==> src/rtl/io_bus_master_pkg.sv <==
// Shared definitions for io_bus_master: FSM state encoding, lane-index width
// helper and inactive levels of the active-low bus controls.
package io_bus_master_pkg;

    typedef enum logic [2:0] {
        IO_ST_IDLE   = 3'd0,
        IO_ST_SETUP  = 3'd1,
        IO_ST_STROBE = 3'd2,
        IO_ST_HOLD   = 3'd3,
        IO_ST_RESP   = 3'd4
    } io_state_e;

    localparam logic IO_STROBE_INACTIVE = 1'b1;
    localparam logic IO_CS_INACTIVE     = 1'b1;

    // Number of byte-address bits that select a lane within one bus word.
    function automatic int io_lane_w(input int data_width);
        return $clog2(data_width / 8);
    endfunction

endpackage

==> src/rtl/io_lane_steer.sv <==
// Combinational byte-lane steering: write-byte replication, chip-select lane
// mask and read-byte extraction with zero extension.
module io_lane_steer
    import io_bus_master_pkg::*;
#(
    parameter  int DATA_WIDTH = 16,
    localparam int LANES      = DATA_WIDTH / 8,
    localparam int LANE_W     = io_lane_w(DATA_WIDTH)
) (
    input  logic [LANE_W-1:0]     i_lane,
    input  logic                  i_word,
    input  logic [DATA_WIDTH-1:0] i_wdata,
    input  logic [DATA_WIDTH-1:0] i_rdata,
    output logic [DATA_WIDTH-1:0] o_wdata,
    output logic [LANES-1:0]      o_cs_mask,
    output logic [DATA_WIDTH-1:0] o_rdata
);

    always_comb begin
        o_wdata   = i_word ? i_wdata : {LANES{i_wdata[7:0]}};
        o_cs_mask = '0;
        o_rdata   = '0;
        if (i_word) begin
            o_cs_mask = '1;
            o_rdata   = i_rdata;
        end else begin
            o_cs_mask[i_lane] = 1'b1;
            o_rdata[7:0]      = i_rdata[{i_lane, 3'b000} +: 8];
        end
    end

endmodule

==> src/rtl/io_bus_master.sv <==
// Timed external I/O bus master: SETUP/STROBE/HOLD phases with device ready.
// Optional strobe timeout is enabled by defining IO_TIMEOUT_EN.
module io_bus_master
    import io_bus_master_pkg::*;
#(
    parameter  int DATA_WIDTH     = 16,
    parameter  int ADDR_WIDTH     = 16,
    parameter  int SETUP_CYCLES   = 1,
    parameter  int STROBE_CYCLES  = 1,
    parameter  int HOLD_CYCLES    = 1,
    parameter  int TIMEOUT_CYCLES = 255,
    localparam int LANES          = DATA_WIDTH / 8,
    localparam int LANE_W         = io_lane_w(DATA_WIDTH),
    localparam int WADDR_W        = ADDR_WIDTH - LANE_W
) (
    input  logic                  clock,
    input  logic                  reset,
    input  logic                  req_valid,
    output logic                  req_ready,
    input  logic                  req_write,
    input  logic                  req_word,
    input  logic [ADDR_WIDTH-1:0] req_addr,
    input  logic [DATA_WIDTH-1:0] req_wdata,
    output logic                  resp_valid,
    output logic [DATA_WIDTH-1:0] resp_rdata,
    output logic                  resp_error,
    output logic [WADDR_W-1:0]    io_addr,
    output logic [DATA_WIDTH-1:0] io_data_out,
    output logic                  io_data_oe,
    input  logic [DATA_WIDTH-1:0] io_data_in,
    output logic [LANES-1:0]      io_cs_n,
    output logic                  io_rd_n,
    output logic                  io_wr_n,
    input  logic                  io_ready,
    output io_state_e             dbg_state
);

    // Handshake: a request transfers on the rising edge where req_valid and
    // req_ready are both high; resp_valid is a single-cycle pulse that the
    // requester must take, there is no response backpressure.

`ifdef IO_TIMEOUT_EN
    localparam int STROBE_SPAN = STROBE_CYCLES + TIMEOUT_CYCLES;
`else
    localparam int STROBE_SPAN = STROBE_CYCLES;
`endif
    localparam int CNT_MAX_A = (SETUP_CYCLES > HOLD_CYCLES) ? SETUP_CYCLES : HOLD_CYCLES;
    localparam int CNT_MAX   = (CNT_MAX_A > STROBE_SPAN) ? CNT_MAX_A : STROBE_SPAN;
    localparam int CNT_W     = (CNT_MAX < 2) ? 1 : $clog2(CNT_MAX);

    localparam logic [CNT_W-1:0] CNT_ONE    = CNT_W'(1);
    localparam logic [CNT_W-1:0] SETUP_LAST = CNT_W'(SETUP_CYCLES - 1);
    localparam logic [CNT_W-1:0] HOLD_LAST  = CNT_W'(HOLD_CYCLES - 1);

    io_state_e               r_state, w_nxt_state;
    logic [CNT_W-1:0]        r_cnt, w_nxt_cnt;
    logic [LANE_W-1:0]       r_lane, w_nxt_lane;
    logic                    r_word, w_nxt_word;
    logic                    r_write, w_nxt_write;
    logic [WADDR_W-1:0]      r_io_addr, w_nxt_addr;
    logic [DATA_WIDTH-1:0]   r_io_data_out, w_nxt_dout;
    logic                    r_io_data_oe, w_nxt_oe;
    logic [LANES-1:0]        r_io_cs_n, w_nxt_cs_n;
    logic                    r_io_rd_n, w_nxt_rd_n;
    logic                    r_io_wr_n, w_nxt_wr_n;
    logic                    r_resp_valid;
    logic                    r_resp_error, w_nxt_rerr;
    logic [DATA_WIDTH-1:0]   r_resp_rdata, w_nxt_rdata;

    logic [LANE_W-1:0]       w_req_lane;
    logic [LANE_W-1:0]       w_st_lane;
    logic                    w_st_word;
    logic [DATA_WIDTH-1:0]   w_st_wdata;
    logic [DATA_WIDTH-1:0]   w_st_rdata;
    logic [LANES-1:0]        w_cs_mask;
    logic                    w_misaligned;
    logic                    w_min_met;
    logic                    w_strobe_ok;
    logic                    w_timeout;
    logic                    w_cnt_run;

    assign w_req_lane   = req_addr[LANE_W-1:0];
    assign w_misaligned = req_word && (w_req_lane != '0);
    // While idle the steering works on the incoming request so SETUP can
    // present lane-correct data at the acceptance edge.
    assign w_st_lane    = (r_state == IO_ST_IDLE) ? w_req_lane : r_lane;
    assign w_st_word    = (r_state == IO_ST_IDLE) ? req_word   : r_word;
    assign w_min_met    = (int'(r_cnt) + 1) >= STROBE_CYCLES;
    assign w_strobe_ok  = w_min_met && io_ready;

`ifdef IO_TIMEOUT_EN
    localparam logic [CNT_W-1:0] TIMEOUT_LAST = CNT_W'(STROBE_SPAN - 1);
    assign w_timeout = (r_state == IO_ST_STROBE) && !w_strobe_ok && (r_cnt == TIMEOUT_LAST);
    assign w_cnt_run = 1'b1;
`else
    assign w_timeout = 1'b0;
    // Counter saturates once the minimum strobe width is reached.
    assign w_cnt_run = !w_min_met;
`endif

    io_lane_steer #(
        .DATA_WIDTH (DATA_WIDTH)
    ) u_steer (
        .i_lane    (w_st_lane),
        .i_word    (w_st_word),
        .i_wdata   (req_wdata),
        .i_rdata   (io_data_in),
        .o_wdata   (w_st_wdata),
        .o_cs_mask (w_cs_mask),
        .o_rdata   (w_st_rdata)
    );

    always_comb begin
        w_nxt_state = r_state;
        w_nxt_cnt   = r_cnt;
        w_nxt_lane  = r_lane;
        w_nxt_word  = r_word;
        w_nxt_write = r_write;
        w_nxt_addr  = r_io_addr;
        w_nxt_dout  = r_io_data_out;
        w_nxt_oe    = r_io_data_oe;
        w_nxt_cs_n  = r_io_cs_n;
        w_nxt_rd_n  = r_io_rd_n;
        w_nxt_wr_n  = r_io_wr_n;
        w_nxt_rerr  = r_resp_error;
        w_nxt_rdata = r_resp_rdata;
        case (r_state)
            IO_ST_IDLE: begin
                if (req_valid) begin
                    w_nxt_lane  = w_req_lane;
                    w_nxt_word  = req_word;
                    w_nxt_write = req_write;
                    w_nxt_cnt   = '0;
                    w_nxt_rdata = '0;
                    w_nxt_rerr  = w_misaligned;
                    if (w_misaligned) begin
                        w_nxt_state = IO_ST_RESP;
                    end else begin
                        w_nxt_state = IO_ST_SETUP;
                        w_nxt_addr  = req_addr[ADDR_WIDTH-1:LANE_W];
                        w_nxt_cs_n  = ~w_cs_mask;
                        w_nxt_oe    = req_write;
                        if (req_write) begin
                            w_nxt_dout = w_st_wdata;
                        end
                    end
                end
            end
            IO_ST_SETUP: begin
                if (r_cnt == SETUP_LAST) begin
                    w_nxt_state = IO_ST_STROBE;
                    w_nxt_cnt   = '0;
                    w_nxt_rd_n  = r_write ? IO_STROBE_INACTIVE : ~IO_STROBE_INACTIVE;
                    w_nxt_wr_n  = r_write ? ~IO_STROBE_INACTIVE : IO_STROBE_INACTIVE;
                end else begin
                    w_nxt_cnt = r_cnt + CNT_ONE;
                end
            end
            IO_ST_STROBE: begin
                if (w_strobe_ok || w_timeout) begin
                    w_nxt_state = IO_ST_HOLD;
                    w_nxt_cnt   = '0;
                    w_nxt_rd_n  = IO_STROBE_INACTIVE;
                    w_nxt_wr_n  = IO_STROBE_INACTIVE;
                    w_nxt_rerr  = w_timeout;
                    w_nxt_rdata = (w_timeout || r_write) ? '0 : w_st_rdata;
                end else if (w_cnt_run) begin
                    w_nxt_cnt = r_cnt + CNT_ONE;
                end
            end
            IO_ST_HOLD: begin
                if (r_cnt == HOLD_LAST) begin
                    w_nxt_state = IO_ST_RESP;
                    w_nxt_cnt   = '0;
                    w_nxt_cs_n  = {LANES{IO_CS_INACTIVE}};
                    w_nxt_oe    = 1'b0;
                end else begin
                    w_nxt_cnt = r_cnt + CNT_ONE;
                end
            end
            IO_ST_RESP: begin
                w_nxt_state = IO_ST_IDLE;
            end
            default: begin
                w_nxt_state = IO_ST_IDLE;
            end
        endcase
    end

    always_ff @(posedge clock) begin
        if (reset) begin
            r_state       <= IO_ST_IDLE;
            r_cnt         <= '0;
            r_lane        <= '0;
            r_word        <= 1'b0;
            r_write       <= 1'b0;
            r_io_addr     <= '0;
            r_io_data_out <= '0;
            r_io_data_oe  <= 1'b0;
            r_io_cs_n     <= {LANES{IO_CS_INACTIVE}};
            r_io_rd_n     <= IO_STROBE_INACTIVE;
            r_io_wr_n     <= IO_STROBE_INACTIVE;
            r_resp_valid  <= 1'b0;
            r_resp_error  <= 1'b0;
            r_resp_rdata  <= '0;
        end else begin
            r_state       <= w_nxt_state;
            r_cnt         <= w_nxt_cnt;
            r_lane        <= w_nxt_lane;
            r_word        <= w_nxt_word;
            r_write       <= w_nxt_write;
            r_io_addr     <= w_nxt_addr;
            r_io_data_out <= w_nxt_dout;
            r_io_data_oe  <= w_nxt_oe;
            r_io_cs_n     <= w_nxt_cs_n;
            r_io_rd_n     <= w_nxt_rd_n;
            r_io_wr_n     <= w_nxt_wr_n;
            r_resp_valid  <= (w_nxt_state == IO_ST_RESP);
            r_resp_error  <= w_nxt_rerr;
            r_resp_rdata  <= w_nxt_rdata;
        end
    end

    assign req_ready   = (r_state == IO_ST_IDLE) && !reset;
    assign resp_valid  = r_resp_valid;
    assign resp_error  = r_resp_error;
    assign resp_rdata  = r_resp_rdata;
    assign io_addr     = r_io_addr;
    assign io_data_out = r_io_data_out;
    assign io_data_oe  = r_io_data_oe;
    assign io_cs_n     = r_io_cs_n;
    assign io_rd_n     = r_io_rd_n;
    assign io_wr_n     = r_io_wr_n;
    assign dbg_state   = r_state;

endmodule

==> config.mk <==
export PLATFORM = asap7
export DESIGN_NAME = io_bus_master
export DESIGN_NICKNAME = d
export VERILOG_FILES = /design/src/rtl/io_bus_master_pkg.sv /design/src/rtl/io_lane_steer.sv /design/src/rtl/io_bus_master.sv
export SDC_FILE = /design/constraint.sdc
export NUM_CORES = 1
export LEC_CHECK = 0
export BUFFER_PORTS_ARGS = -buffer_cell BUFx3_ASAP7_75t_R
export CAP_MARGIN = 10
export CORE_MARGIN = 1.5
export CORE_UTILIZATION = 45
export CORNER = BC
export CTS_BUF_LIST = BUFx16f_ASAP7_75t_R
export CTS_CLUSTER_DIAMETER = 40
export CTS_CLUSTER_SIZE = 40
export DETAILED_ROUTE_END_ITERATION = 8
export MAX_ROUTING_LAYER = M5
export PLACE_DENSITY_LB_ADDON = 0.15
export SLEW_MARGIN = 10
export SYNTH_ARGS = -nofsm -noshare
export SYNTH_HDL_FRONTEND = slang
export SYNTH_SLANG_ARGS = --single-unit
==> constraint.sdc <==
# times in ps, capacitances in fF
create_clock -name clock -period 460 [get_ports clock]
set_input_delay 92 -clock clock [delete_from_list [all_inputs] [get_ports clock]]
set_output_delay 92 -clock clock [all_outputs]
set_load 5 [all_outputs]
; Word-level counts from Yosys, hierarchy flattened
; Index checks and enable logic that the tools add are counted.
[totals]
word_cells = 91
reg_bits = 61
output_inout_bits = 58
inputBits = 54
[op_classes]
n_eq_ne = 10
n_reduce_logical = 18
muxes = 41
bitwise = 2
shift = 1
addsub = 2
order_cmp = 3
[op_table]
columns = op, count
row1 = $mux W16, 4
row2 = $pmux W16 S2, 1
row3 = $mux W1, 17
row4 = $mux W8, 2
row5 = $shiftx A16 B5 Y8, 1
row6 = $mux W3, 5
row7 = $pmux W3 S4, 1
row8 = $reduce_and A3 Y1, 4
row9 = $ne A2 B2 Y1 const B, 5
row10 = $mux W2, 4
row11 = $pmux W1 S2, 4
row12 = $reduce_and A4 Y1, 2
row13 = $eq A3 B2 Y1 const B, 2
row14 = $reduce_bool A2 Y1, 3
row15 = $logic_and A1 B1 Y1, 4
row16 = $pmux W2 S2, 1
row17 = $eq A3 B1 Y1 const B, 1
row18 = $eq A3 B3 Y1 const B, 1
row19 = $logic_not A3 Y1, 1
row20 = $ne A3 B3 Y1 const B, 1
row21 = $pmux W1 S3, 1
row22 = $reduce_bool A3 Y1, 1
row23 = $add A1 B1 Y2 const B, 1
row24 = $ge A2 B1 Y1 const B, 1
row25 = other kinds (9), 9

; Logic depth before layout (Yosys ltp)
; Gate-level depths: netlist (run 1).
[logic_depth]
ltp_word = 11
depth_mapped = 6
mapped_depth_nobuf = 4

; Hierarchy
; A second synthesis (run 1) with hierarchy kept.
[hier_totals]
cells_unflattened = 327
hier_area_um2 = 41.393
[by_module_without_submodules]
columns = module, cells_per_inst, n_inst, seq_area_each_um2, area_per_inst_um2
row1 = io_bus_master, 272, 1, 17.496, 36.202
row2 = io_lane_steer, 55, 1, 0.000, 5.190

; Worst setup path before layout (run 1)
; OpenSTA, ideal clock, no wires.
[synth_path]
path_type = input port to output port
start = input reset
end = output req_ready
required_time_ps = 368.0
cell_stages = 5
path_slack_ps = 160.2
path_buffers = 3
arrival_ps = 207.8
cell_sequence = BUFx3 INVx1 BUFx2 BUFx2 AND2x2
[synth_via]
elab_chain_len = 2
[synth_lines]
columns = item, line
row1 = "start, declared", io_bus_master.sv:17  ; input logic reset,
row2 = $logic_not A1 Y1, io_bus_master.sv:224  ; assign req_ready = (r_state == IO_ST_IDLE) && !reset;
row3 = $logic_and A1 B1 Y1, io_bus_master.sv:224
row4 = "end, declared", io_bus_master.sv:19  ; output logic req_ready,
; No other way between the ends.

; Worst setup path in the final report (run 1)
[layout_path]
start = register r_state[0], in the netlist dbg_state[0]
end = output req_ready
[layout_via]
elab_chain_len = 2
[layout_lines]
columns = item, line
row1 = "start, declared", io_bus_master.sv:55  ; io_state_e r_state, w_nxt_state;
row2 = "start signal, assigned", io_bus_master.sv:207  ; r_state <= w_nxt_state;
row3 = $logic_not A3 Y1, io_bus_master.sv:224
row4 = $logic_and A1 B1 Y1, io_bus_master.sv:224
; No other way between the ends.

==> results of run 1 <==
-- final timing paths --
path	start	end	slack, ps
setup / recovery	dbg_state[0]	req_ready	171
hold / removal	resp_rdata[14]	resp_rdata[14]	44
setup reg to reg	dbg_state[0]	io_cs_n[1]	213
hold reg to reg	resp_rdata[14]	resp_rdata[14]	44
-- power by group --
part           switching [mW]  leakage, nW  total, mW  internal (mW)
registers             0.00886         9.66      0.229          0.220
logic                  0.0738         23.7      0.138         0.0642
clock network          0.0942         3.44      0.294          0.200
total                   0.177         36.7      0.661          0.484
-- cell type report --
type | instances | share of cell area [%]
multi-input cells | 186 | 34.8
well taps | 70 | 3.73
clock inverters | 6 | 0.613
clock buffers | 10 | 5.86
flip-flops and latches | 60 | 32.0
inverters | 64 | 5.11
repair buffers | 112 | 17.9
-- through the flow --
step | setup slack [ps] | power, mW
6_report | 171 | 0.661
5_1_grt | 164 | 0.676
4_1_cts | 171 | 0.664
3_5_place_dp | 166 | 0.371
3_3_place_gp | 166 | 0.371
2_1_floorplan | 160 | 0.334
-- worst register-to-register path, stage by stage (launching register included) --
cell,delay (ps)
DFFHQNx1,63
AND4x2,65
NAND2x1,50
OA211x2,49
OAI21x1,9
-- state kept, by name, summed over array words and instances (netlist names) --
signal	cells
io_data_out	16
resp_rdata	16
io_addr	15
dbg_state	3
io_cs_n	2
io_data_oe	1
io_rd_n	1
io_wr_n	1
r_cnt	1
r_lane	1
r_word	1
r_write	1
resp_error	1
-- layer usage --
layer  global-route usage [%]  part of all wire [%]  vias to the layer above
M7                          -                     0                        -
M6                          -                     0                        0
M5                       3.84                   7.2                        0
M4                       3.49                   9.0                       70
M3                       12.9                    44                      220
M2                       16.4                    40                     1670
M1                          -                     -                     1336
-- synthesized netlist by cell type, types with 2 or more instances --
library cell   n  area share (%)
AND4x1         8             2.0
BUFx6f         4             1.4
NOR2x1         4            0.85
INVx1         64             6.8
AOI21x1        4             1.1
OAI21x1        5             1.4
OA211x2       31             8.7
AND2x2        17             3.6
AO32x1         8             2.3
OR3x1         12             2.5
AND3x1        15             3.2
BUFx3          5             1.1
AO221x1        4             1.4
AND4x2         2            0.56
AND5x1         8             2.3
BUFx2         14             2.5
NAND2x1       24             5.1
DFFHQNx1      60              42
AO21x1        31             6.6
OR2x2          2            0.42
OA21x2         3            0.74
-- cells by family after synthesis --
kind of cell           count (synthesis)  share of synthesized area, %
AND/OR/NAND/NOR                       98                          22.9
AO/OA/AOI/OAI                         88                          23.2
buffers and inverters                 87                          11.7
flip-flops                            60                          42.3
==> out/metrics.yaml, run 1 <==
route:
  drt_pre_antenna_iters: 4
  ant_nets: 0
  via_per_inst: 6.49
  wl_m3_um: 423
  dr_wl_m4_um: 87
  vias: 3296
  wire_per_inst_um: 1.90
  drc: 0
  wirelength_um: 966
  wl_m2_um: 384
  drt-initial-drc-count: 86
cells_and_area:
  fin_area_um2: 54.7
  finalNetCount: 487
  fillers: 511
  instances_no_fill: 508
  fin_util_pct: 60.6
  layout_common_cells: "BUFx3 (112), INVx1 (65), DFFHQNx1 (60)"
  ff_latch_area_um2: 17.5
  final_common_cell: "BUFx3"
  syn_to_final_growth_pct: 32.2
  multi_input_area_um2: 19.1
  diodes: 0
  drive_gt1_share_pct: 42.7
timing:
  skew_ps: 3.07
  final-setup-viol-count: 0
  final.period_utilization_pct: 62.8
  hold_slack_ps: 44.0
  fin_tns_setup_ps: 0
  relSlewSlack_pct: 61.1
  period_needed_ps: 289
  finalHoldViolations: 0
  rsz0062_at_grt: "no"
  slew_viol_final: 0
  clock.fmax_mhz: 3460
  tightest_slew_ps: 125
synth:
  synth_nets: 387
  yosys_warnings: 1
  synthFlopType: "DFFHQNx1"
  yosysUniqueCellTypes: 29
  seq_area_frac_synth_pct: 42.3
  syn_area_per_cell_um2: 0.124
  ys_ff_latch: 60
  synthCells: 333
  syn-cell-area_um2: 41.4
  async_reset_ff_share_pct: 0
power:
  peakVddDrop_mv: 3.99
  power_density_nw_per_um2: 12100
  p_leak_nw: 36.7
cts:
  clkLatencyLatePin_ps: 37
  cts_htree_levels: 3
  cts.clk_slew.worst_paths_ps: 8
  cts_buffers: 9
  cts_hold_buf: 0
  tritoncts: "built"
  post_cts_resized: 0
  clockRootBuffer: "BUFx16f"
  cts.path.max_buffers: 2
  post-cts-setup-buffers: 0
  cts_num_sinks: 60
critical_path:
  cp_slowest_cell: "DFFHQNx1"
  endpoint_kind: "output port"
  crit_cells: 3
  critPathTopFamily: "simple AND/OR/NAND/NOR gates"
  critPathBufInv: 1
  critPathKind: "reg2out"
  critical-path-max-stage-delay_ps: 63
  r2r.worst_path.cells: 4
  cp-start-kind: "register"
  arrival_ps: 197
  required_ps: 368
  path_cells: "AND3x1 -> AND2x2 -> BUFx3"
  critical_path.max_fanout: 12
floorplan:
  rows: 35
  fp.dieArea_um2: 159
  io_pins: 112
  fp.dieH_um: 12.6
  core_area_um2: 90.3
  initial_core_util_pct: 45.8
  die-width_um: 12.6
placement:
  placement.cell_area_um2: 51.2
  portBuffers: 111
  routabilityCongestion: 0.575
  hpwl_um: 730
  dpl.cell_count: 492
global_routing:
  grt_pass1_wl_um: 1550
  first_global_vias: 3168
  grt_use_total_pct: 9.64
  grt_max_degree: 42
  grt_overflow: 0
min_path:
  hold_path_depth: 2
  min_path_type: "reg2reg"
outcome:
  status: "completed"
flow_run:
  drv_cap: 0
Note: power is estimated with default switching activity, not from simulation.
==> run 2: changes to the inputs <==
==> constraint.sdc (replaced) <==
# times in ps, capacitances in fF
create_clock -name clock -period 265 [get_ports clock]
set_input_delay 53 -clock clock [delete_from_list [all_inputs] [get_ports clock]]
set_output_delay 53 -clock clock [all_outputs]
set_load 5 [all_outputs]
==> run 2 against run 1 <==
Compared with the run above:
- register-to-register slack worse by 150 ps
- combinational power is 77% higher
- cell count up 0.98%
- sequential share of layout area down 0.14 points
- clock skew is 0.27 ps lower
- global-route usage shrank 0.19 points
- critical path type unchanged
==> out/metrics.yaml, run 2 (synthesized netlist as in run 1, its figures left out) <==
outcome:
  status: "completed"
critical_path:
  required_ps: 212  # -156 ps
  cp_slowest_cell: "DFFHQNx1"
  critPathKind: "reg2out"
  r2r.worst_path.cells: 4  # unchanged
  cp-start-kind: "register"
  critical-path-max-stage-delay_ps: 57  # -6 ps
  reg2reg_from: "dbg_state[2]"
  critical_path.max_fanout: 12  # unchanged
  arrival_ps: 187  # -10 ps
  r2r-end: "resp_rdata[7]"
  r2r_slack_ps: 59  # -154 ps
  endpoint_kind: "output port"
  path_cells: "AND3x1 -> AND2x2 -> BUFx3"
timing:
  final-setup-viol-count: 0  # unchanged
  hold_slack_ps: 28.0  # -16.0 ps
  finalHoldViolations: 0  # unchanged
  final.period_utilization_pct: 90.6
  clock.fmax_mhz: 4160
  fin_tns_setup_ps: 0  # unchanged
  slew_viol_final: 0  # unchanged
  tightest_slew_ps: 77.3  # -47.3 ps
  relSlewSlack_pct: 75.8  # +15 points
  rsz0062_at_grt: "no"
  period_needed_ps: 240
  skew_ps: 2.80  # -0.273 ps
floorplan:
  core_area_um2: 90.3  # unchanged
  die-width_um: 12.6  # unchanged
  initial_core_util_pct: 45.8  # unchanged
  rows: 35  # unchanged
  fp.dieArea_um2: 159  # unchanged
  io_pins: 112  # unchanged
  fp.dieH_um: 12.6  # unchanged
global_routing:
  first_global_vias: 3256  # +2.8%
  grt_pass1_wl_um: 1530  # -1.2%
  grt_use_total_pct: 9.46  # -0.19 points
  grt_overflow: 0  # unchanged
  grt_max_degree: 34  # -19%
min_path:
  min_to: "resp_error"
  hold_path_startpoint: "reset"
  min_path_type: "in2reg"
  hold_path_depth: 2  # unchanged
route:
  vias: 3341  # +1.4%
  drc: 0  # unchanged
  wire_per_inst_um: 1.86  # -2.2%
  drt-initial-drc-count: 62  # -28%
  wl_m2_um: 375  # -2.3%
  via_per_inst: 6.51  # +0.38%
  dr_wl_m4_um: 88  # +1.1%
  drt_pre_antenna_iters: 5  # +1
  ant_nets: 0  # unchanged
  wirelength_um: 954  # -1.2%
  wl_m3_um: 419  # -0.95%
cts:
  clkLatencyLatePin_ps: 37  # about the same
  post-cts-setup-buffers: 0  # unchanged
  cts.path.max_buffers: 2  # unchanged
  post_cts_resized: 0  # unchanged
  cts_hold_buf: 0  # unchanged
  cts_htree_levels: 3  # unchanged
  cts_num_sinks: 60  # unchanged
  tritoncts: "built"
  clockRootBuffer: "BUFx16f"
  cts_buffers: 9  # unchanged
  cts.clk_slew.worst_paths_ps: 8  # about the same
placement:
  routabilityCongestion: 0.595  # +3.5%
  portBuffers: 111  # unchanged
  hpwl_um: 740  # +1.3%
cells_and_area:
  syn_to_final_growth_pct: 32.8
  drive_gt1_share_pct: 43.1  # +0.42 points
  final_common_cell: "BUFx3"
  diodes: 0  # unchanged
  layout_common_cells: "BUFx3 (117), INVx1 (66), DFFHQNx1 (60)"
  finalNetCount: 493  # +1.2%
power:
  peakVddDrop_mv: 7.51  # +88%
  power_density_nw_per_um2: 20200  # +67%
  p_leak_nw: 37.1  # +0.89%
flow_run:
  drv_cap: 0  # unchanged
run 2: per-layer routing:
metal | vias to the layer above | GRT usage, % | share of wire [%]
M7 | - | - | 0
M6 | 0 | - | 0
M5 | 0 | 4.09 | 7.3
M4 | 68 | 3.17 | 9.2
M3 | 219 | 13.0 | 44
M2 | 1707 | 15.7 | 39
M1 | 1347 | - | -
run 2: cell type report:
type	count	area, um2
inverter	64	2.80
tap	70	2.04
sequential	60	17.5
timing repair buffer	118	10.4
clock buffer	9	2.89
multi-input combinational	186	19.1
fill	533	35.3
clock inverter	6	0.321
run 2: worst max-delay path: cells and delay by family, from the launching register on:
kind                   cells  cell delay, ps
buffers and inverters      1              16
AND/OR/NAND/NOR            2              76
flip-flops                 1              57
run 2: worst max-delay path by stage:
stage | end | startpoint | cells past startpoint
6_report | req_ready | dbg_state[2] | 3
5_1_grt | req_ready | dbg_state[2] | 3
4_1_cts | req_ready | dbg_state[2] | 3
3_5_place_dp | resp_rdata[5] | reset | 5
3_3_place_gp | resp_rdata[4] | reset | 5
2_1_floorplan | req_ready | reset | 5
run 2: power breakdown:
part / switching (mW) / internal (mW)
Sequential: 0.0135 / 0.382
Combinational: 0.130 / 0.114
Clock: 0.158 / 0.313
run 2: through the flow:
stage | setup WS, ps | instances | util [%] | total power, mW | instance area (um2)
6_report | 24.9 | 513 | 60.9 | 1.11 | 55.0
5_1_grt | 17.6 | 513 | 60.9 | 1.14 | 55.0
4_1_cts | 22.6 | 513 | 60.9 | 1.11 | 55.0
3_5_place_dp | 40.5 | 498 | 57.3 | 0.647 | 51.8
3_3_place_gp | 42.9 | 498 | 57.3 | 0.646 | 51.8
2_1_floorplan | 43.2 | 333 | - | 0.580 | 41.4
==> run 3: changes to the inputs <==
==> constraint.sdc (replaced) <==
# times in ps, capacitances in fF
create_clock -name clock -period 250 [get_ports clock]
set_input_delay 50 -clock clock [delete_from_list [all_inputs] [get_ports clock]]
set_output_delay 50 -clock clock [all_outputs]
set_load 5 [all_outputs]
==> run 3 against run 2 <==
Compared with the run above:
- power grew 10%
- sequential power up 6.1%
- first-iteration DRC count grew 45%
- core utilization increased by 0.58 points
- register-to-register slack worse by 14 ps
- die area stayed put
- clock power increased by 16%
- critical path depth grew 1
- sequential share of layout area down 0.30 points
- non-clock buffer count rose by 2
- combinational power rose by 7%
- cell count grew 0.58%
- critical path type unchanged
- critical endpoint unchanged
- largest power group unchanged
==> out/metrics.yaml, run 3 (synthesized netlist as in run 1, its figures left out) <==
critical_path:
  critPathKind: "reg2out"
  critical_path.max_fanout: 9  # -3
  arrival_ps: 174  # -13 ps
  critPathBufInv: 2  # +1
  required_ps: 200  # -12 ps
  cp_slowest_cell: "DFFHQNx1"
  reg2reg_from: "dbg_state[2]"
  endpoint_kind: "output port"
  path_cells: "BUFx3 -> AND3x1 -> AND2x2 -> BUFx3"
  cp-start-kind: "register"
  critical-path-max-stage-delay_ps: 44  # -13 ps
  critPathMostFrequentCell: "BUFx3"
  r2r_slack_ps: 45  # -14 ps
  r2r-end: "io_data_out[14]"
  critPathTopFamily: "simple AND/OR/NAND/NOR gates"
  r2r.worst_path.cells: 5  # +1
route:
  wirelength_um: 970  # +1.7%
  wire_per_inst_um: 1.88  # +1.1%
  vias: 3336  # -0.15%
  drc: 0  # unchanged
  ant_nets: 0  # unchanged
  drt-initial-drc-count: 90  # +45%
  drt_pre_antenna_iters: 3  # -2
  via_per_inst: 6.47  # -0.73%
floorplan:
  die-width_um: 12.6  # unchanged
  io_pins: 112  # unchanged
  fp.dieH_um: 12.6  # unchanged
  core_area_um2: 90.3  # unchanged
  initial_core_util_pct: 45.8  # unchanged
  fp.dieArea_um2: 159  # unchanged
  rows: 35  # unchanged
cts:
  cts_buffers: 9  # unchanged
  cts_hold_buf: 0  # unchanged
  cts.path.max_buffers: 2  # unchanged
  cts_htree_levels: 3  # unchanged
  cts_num_sinks: 60  # unchanged
  cts.clk_slew.worst_paths_ps: 8  # about the same
  clockRootBuffer: "BUFx16f"
  post_cts_resized: 0  # unchanged
  tritoncts: "built"
  clkLatencyLatePin_ps: 36  # about the same
  post-cts-setup-buffers: 0  # unchanged
cells_and_area:
  drive_gt1_share_pct: 43.7  # +0.61 points
  instances_no_fill: 516  # +0.58%
  layout_common_cells: "BUFx3 (119), INVx1 (65), DFFHQNx1 (60)"
  syn_to_final_growth_pct: 34.1
  finalNetCount: 495  # +0.41%
  final_common_cell: "BUFx3"
  diodes: 0  # unchanged
global_routing:
  grt_max_degree: 26  # -24%
  grt_use_total_pct: 9.83  # +0.37 points
  grt_pass1_wl_um: 1580  # +3.3%
  grt_overflow: 0  # unchanged
  first_global_vias: 3289  # +1.0%
timing:
  skew_ps: 2.68  # -0.111 ps
  final.period_utilization_pct: 89.6
  fin_tns_setup_ps: 0  # unchanged
  clock.fmax_mhz: 4460
  slew_viol_final: 0  # unchanged
  rsz0062_at_grt: "no"
  finalHoldViolations: 0  # unchanged
  final-setup-viol-count: 0  # unchanged
  tightest_slew_ps: 79.7  # +2.41 ps
  period_needed_ps: 224
  relSlewSlack_pct: 75.1  # -0.75 points
placement:
  dpl.cell_count: 500  # +0.40%
  hpwl_um: 758  # +2.4%
  routabilityCongestion: 0.587  # -1.3%
  portBuffers: 111  # unchanged
power:
  power_density_nw_per_um2: 22100  # +9.3%
  peakVddDrop_mv: 7.94  # +5.8%
  p_leak_nw: 37.6  # +1.4%
flow_run:
  drv_cap: 0  # unchanged
min_path:
  hold_path_depth: 2  # unchanged
  min_to: "io_data_oe"
  min_path_type: "in2reg"
  hold_path_startpoint: "reset"
outcome:
  status: "completed"
run 3: cell count changes in the layout (fill, tap and decap cells not counted):
cell and delta:
INVx1 -1, BUFx16f +1, BUFx3 +2, INVx3 +1
run 3: report_power, final:
group	switching, mW	internal [mW]
Combinational	0.138	0.122
Sequential	0.0150	0.404
Clock	0.177	0.369
Total	0.330	0.895
run 3: final cells by class:
class                           count  area [um2]
Fill cell                         504        34.8
Multi-Input combinational cell    186        19.1
Sequential cell                    60        17.5
Timing Repair Buffer              120        10.6
Clock buffer                       10        3.21
Inverter                           64        2.80
Tap cell                           70        2.04
Clock inverter                      6       0.350
run 3: how the worst max path moves through the flow:
stage                            start             to  slack [ps]  depth (start not counted)
after floorplan                  reset      req_ready          34                          5
after global placement           reset  resp_rdata[4]          45                          5
after detailed placement         reset  resp_rdata[5]          42                          5
after CTS                 dbg_state[0]      req_ready          28                          4
after global routing      dbg_state[0]      req_ready          21                          4
final                     dbg_state[0]      req_ready          26                          4
run 3: through the flow:
step / area [um2] / setup slack [ps] / utilization, % / power, mW / hold WS, ps
after detailed placement: 51.9 / 42.4 / 57.5 / 0.688 / 43.7
after global routing: 55.5 / 21.1 / 61.5 / 1.25 / 24.8
after global placement: 51.9 / 44.8 / 57.5 / 0.688 / 43.2
final: 55.5 / 25.9 / 61.5 / 1.23 / 25.9
after CTS: 55.5 / 27.7 / 61.5 / 1.23 / 23.9
after floorplan: 41.4 / 34.2 / - / 0.614 / 41.7
run 3: per-layer routing:
| layer | GRT usage (%) | vias up | routed length, um |
|---|---|---|---|
| M6 | - | 0 | 0 |
| M5 | 4.40 | 0 | 69 |
| M2 | 16.6 | 1691 | 389 |
| M7 | - | - | 0 |
| M4 | 3.09 | 68 | 85 |
| M3 | 13.3 | 225 | 426 |
| M1 | - | 1352 | - |
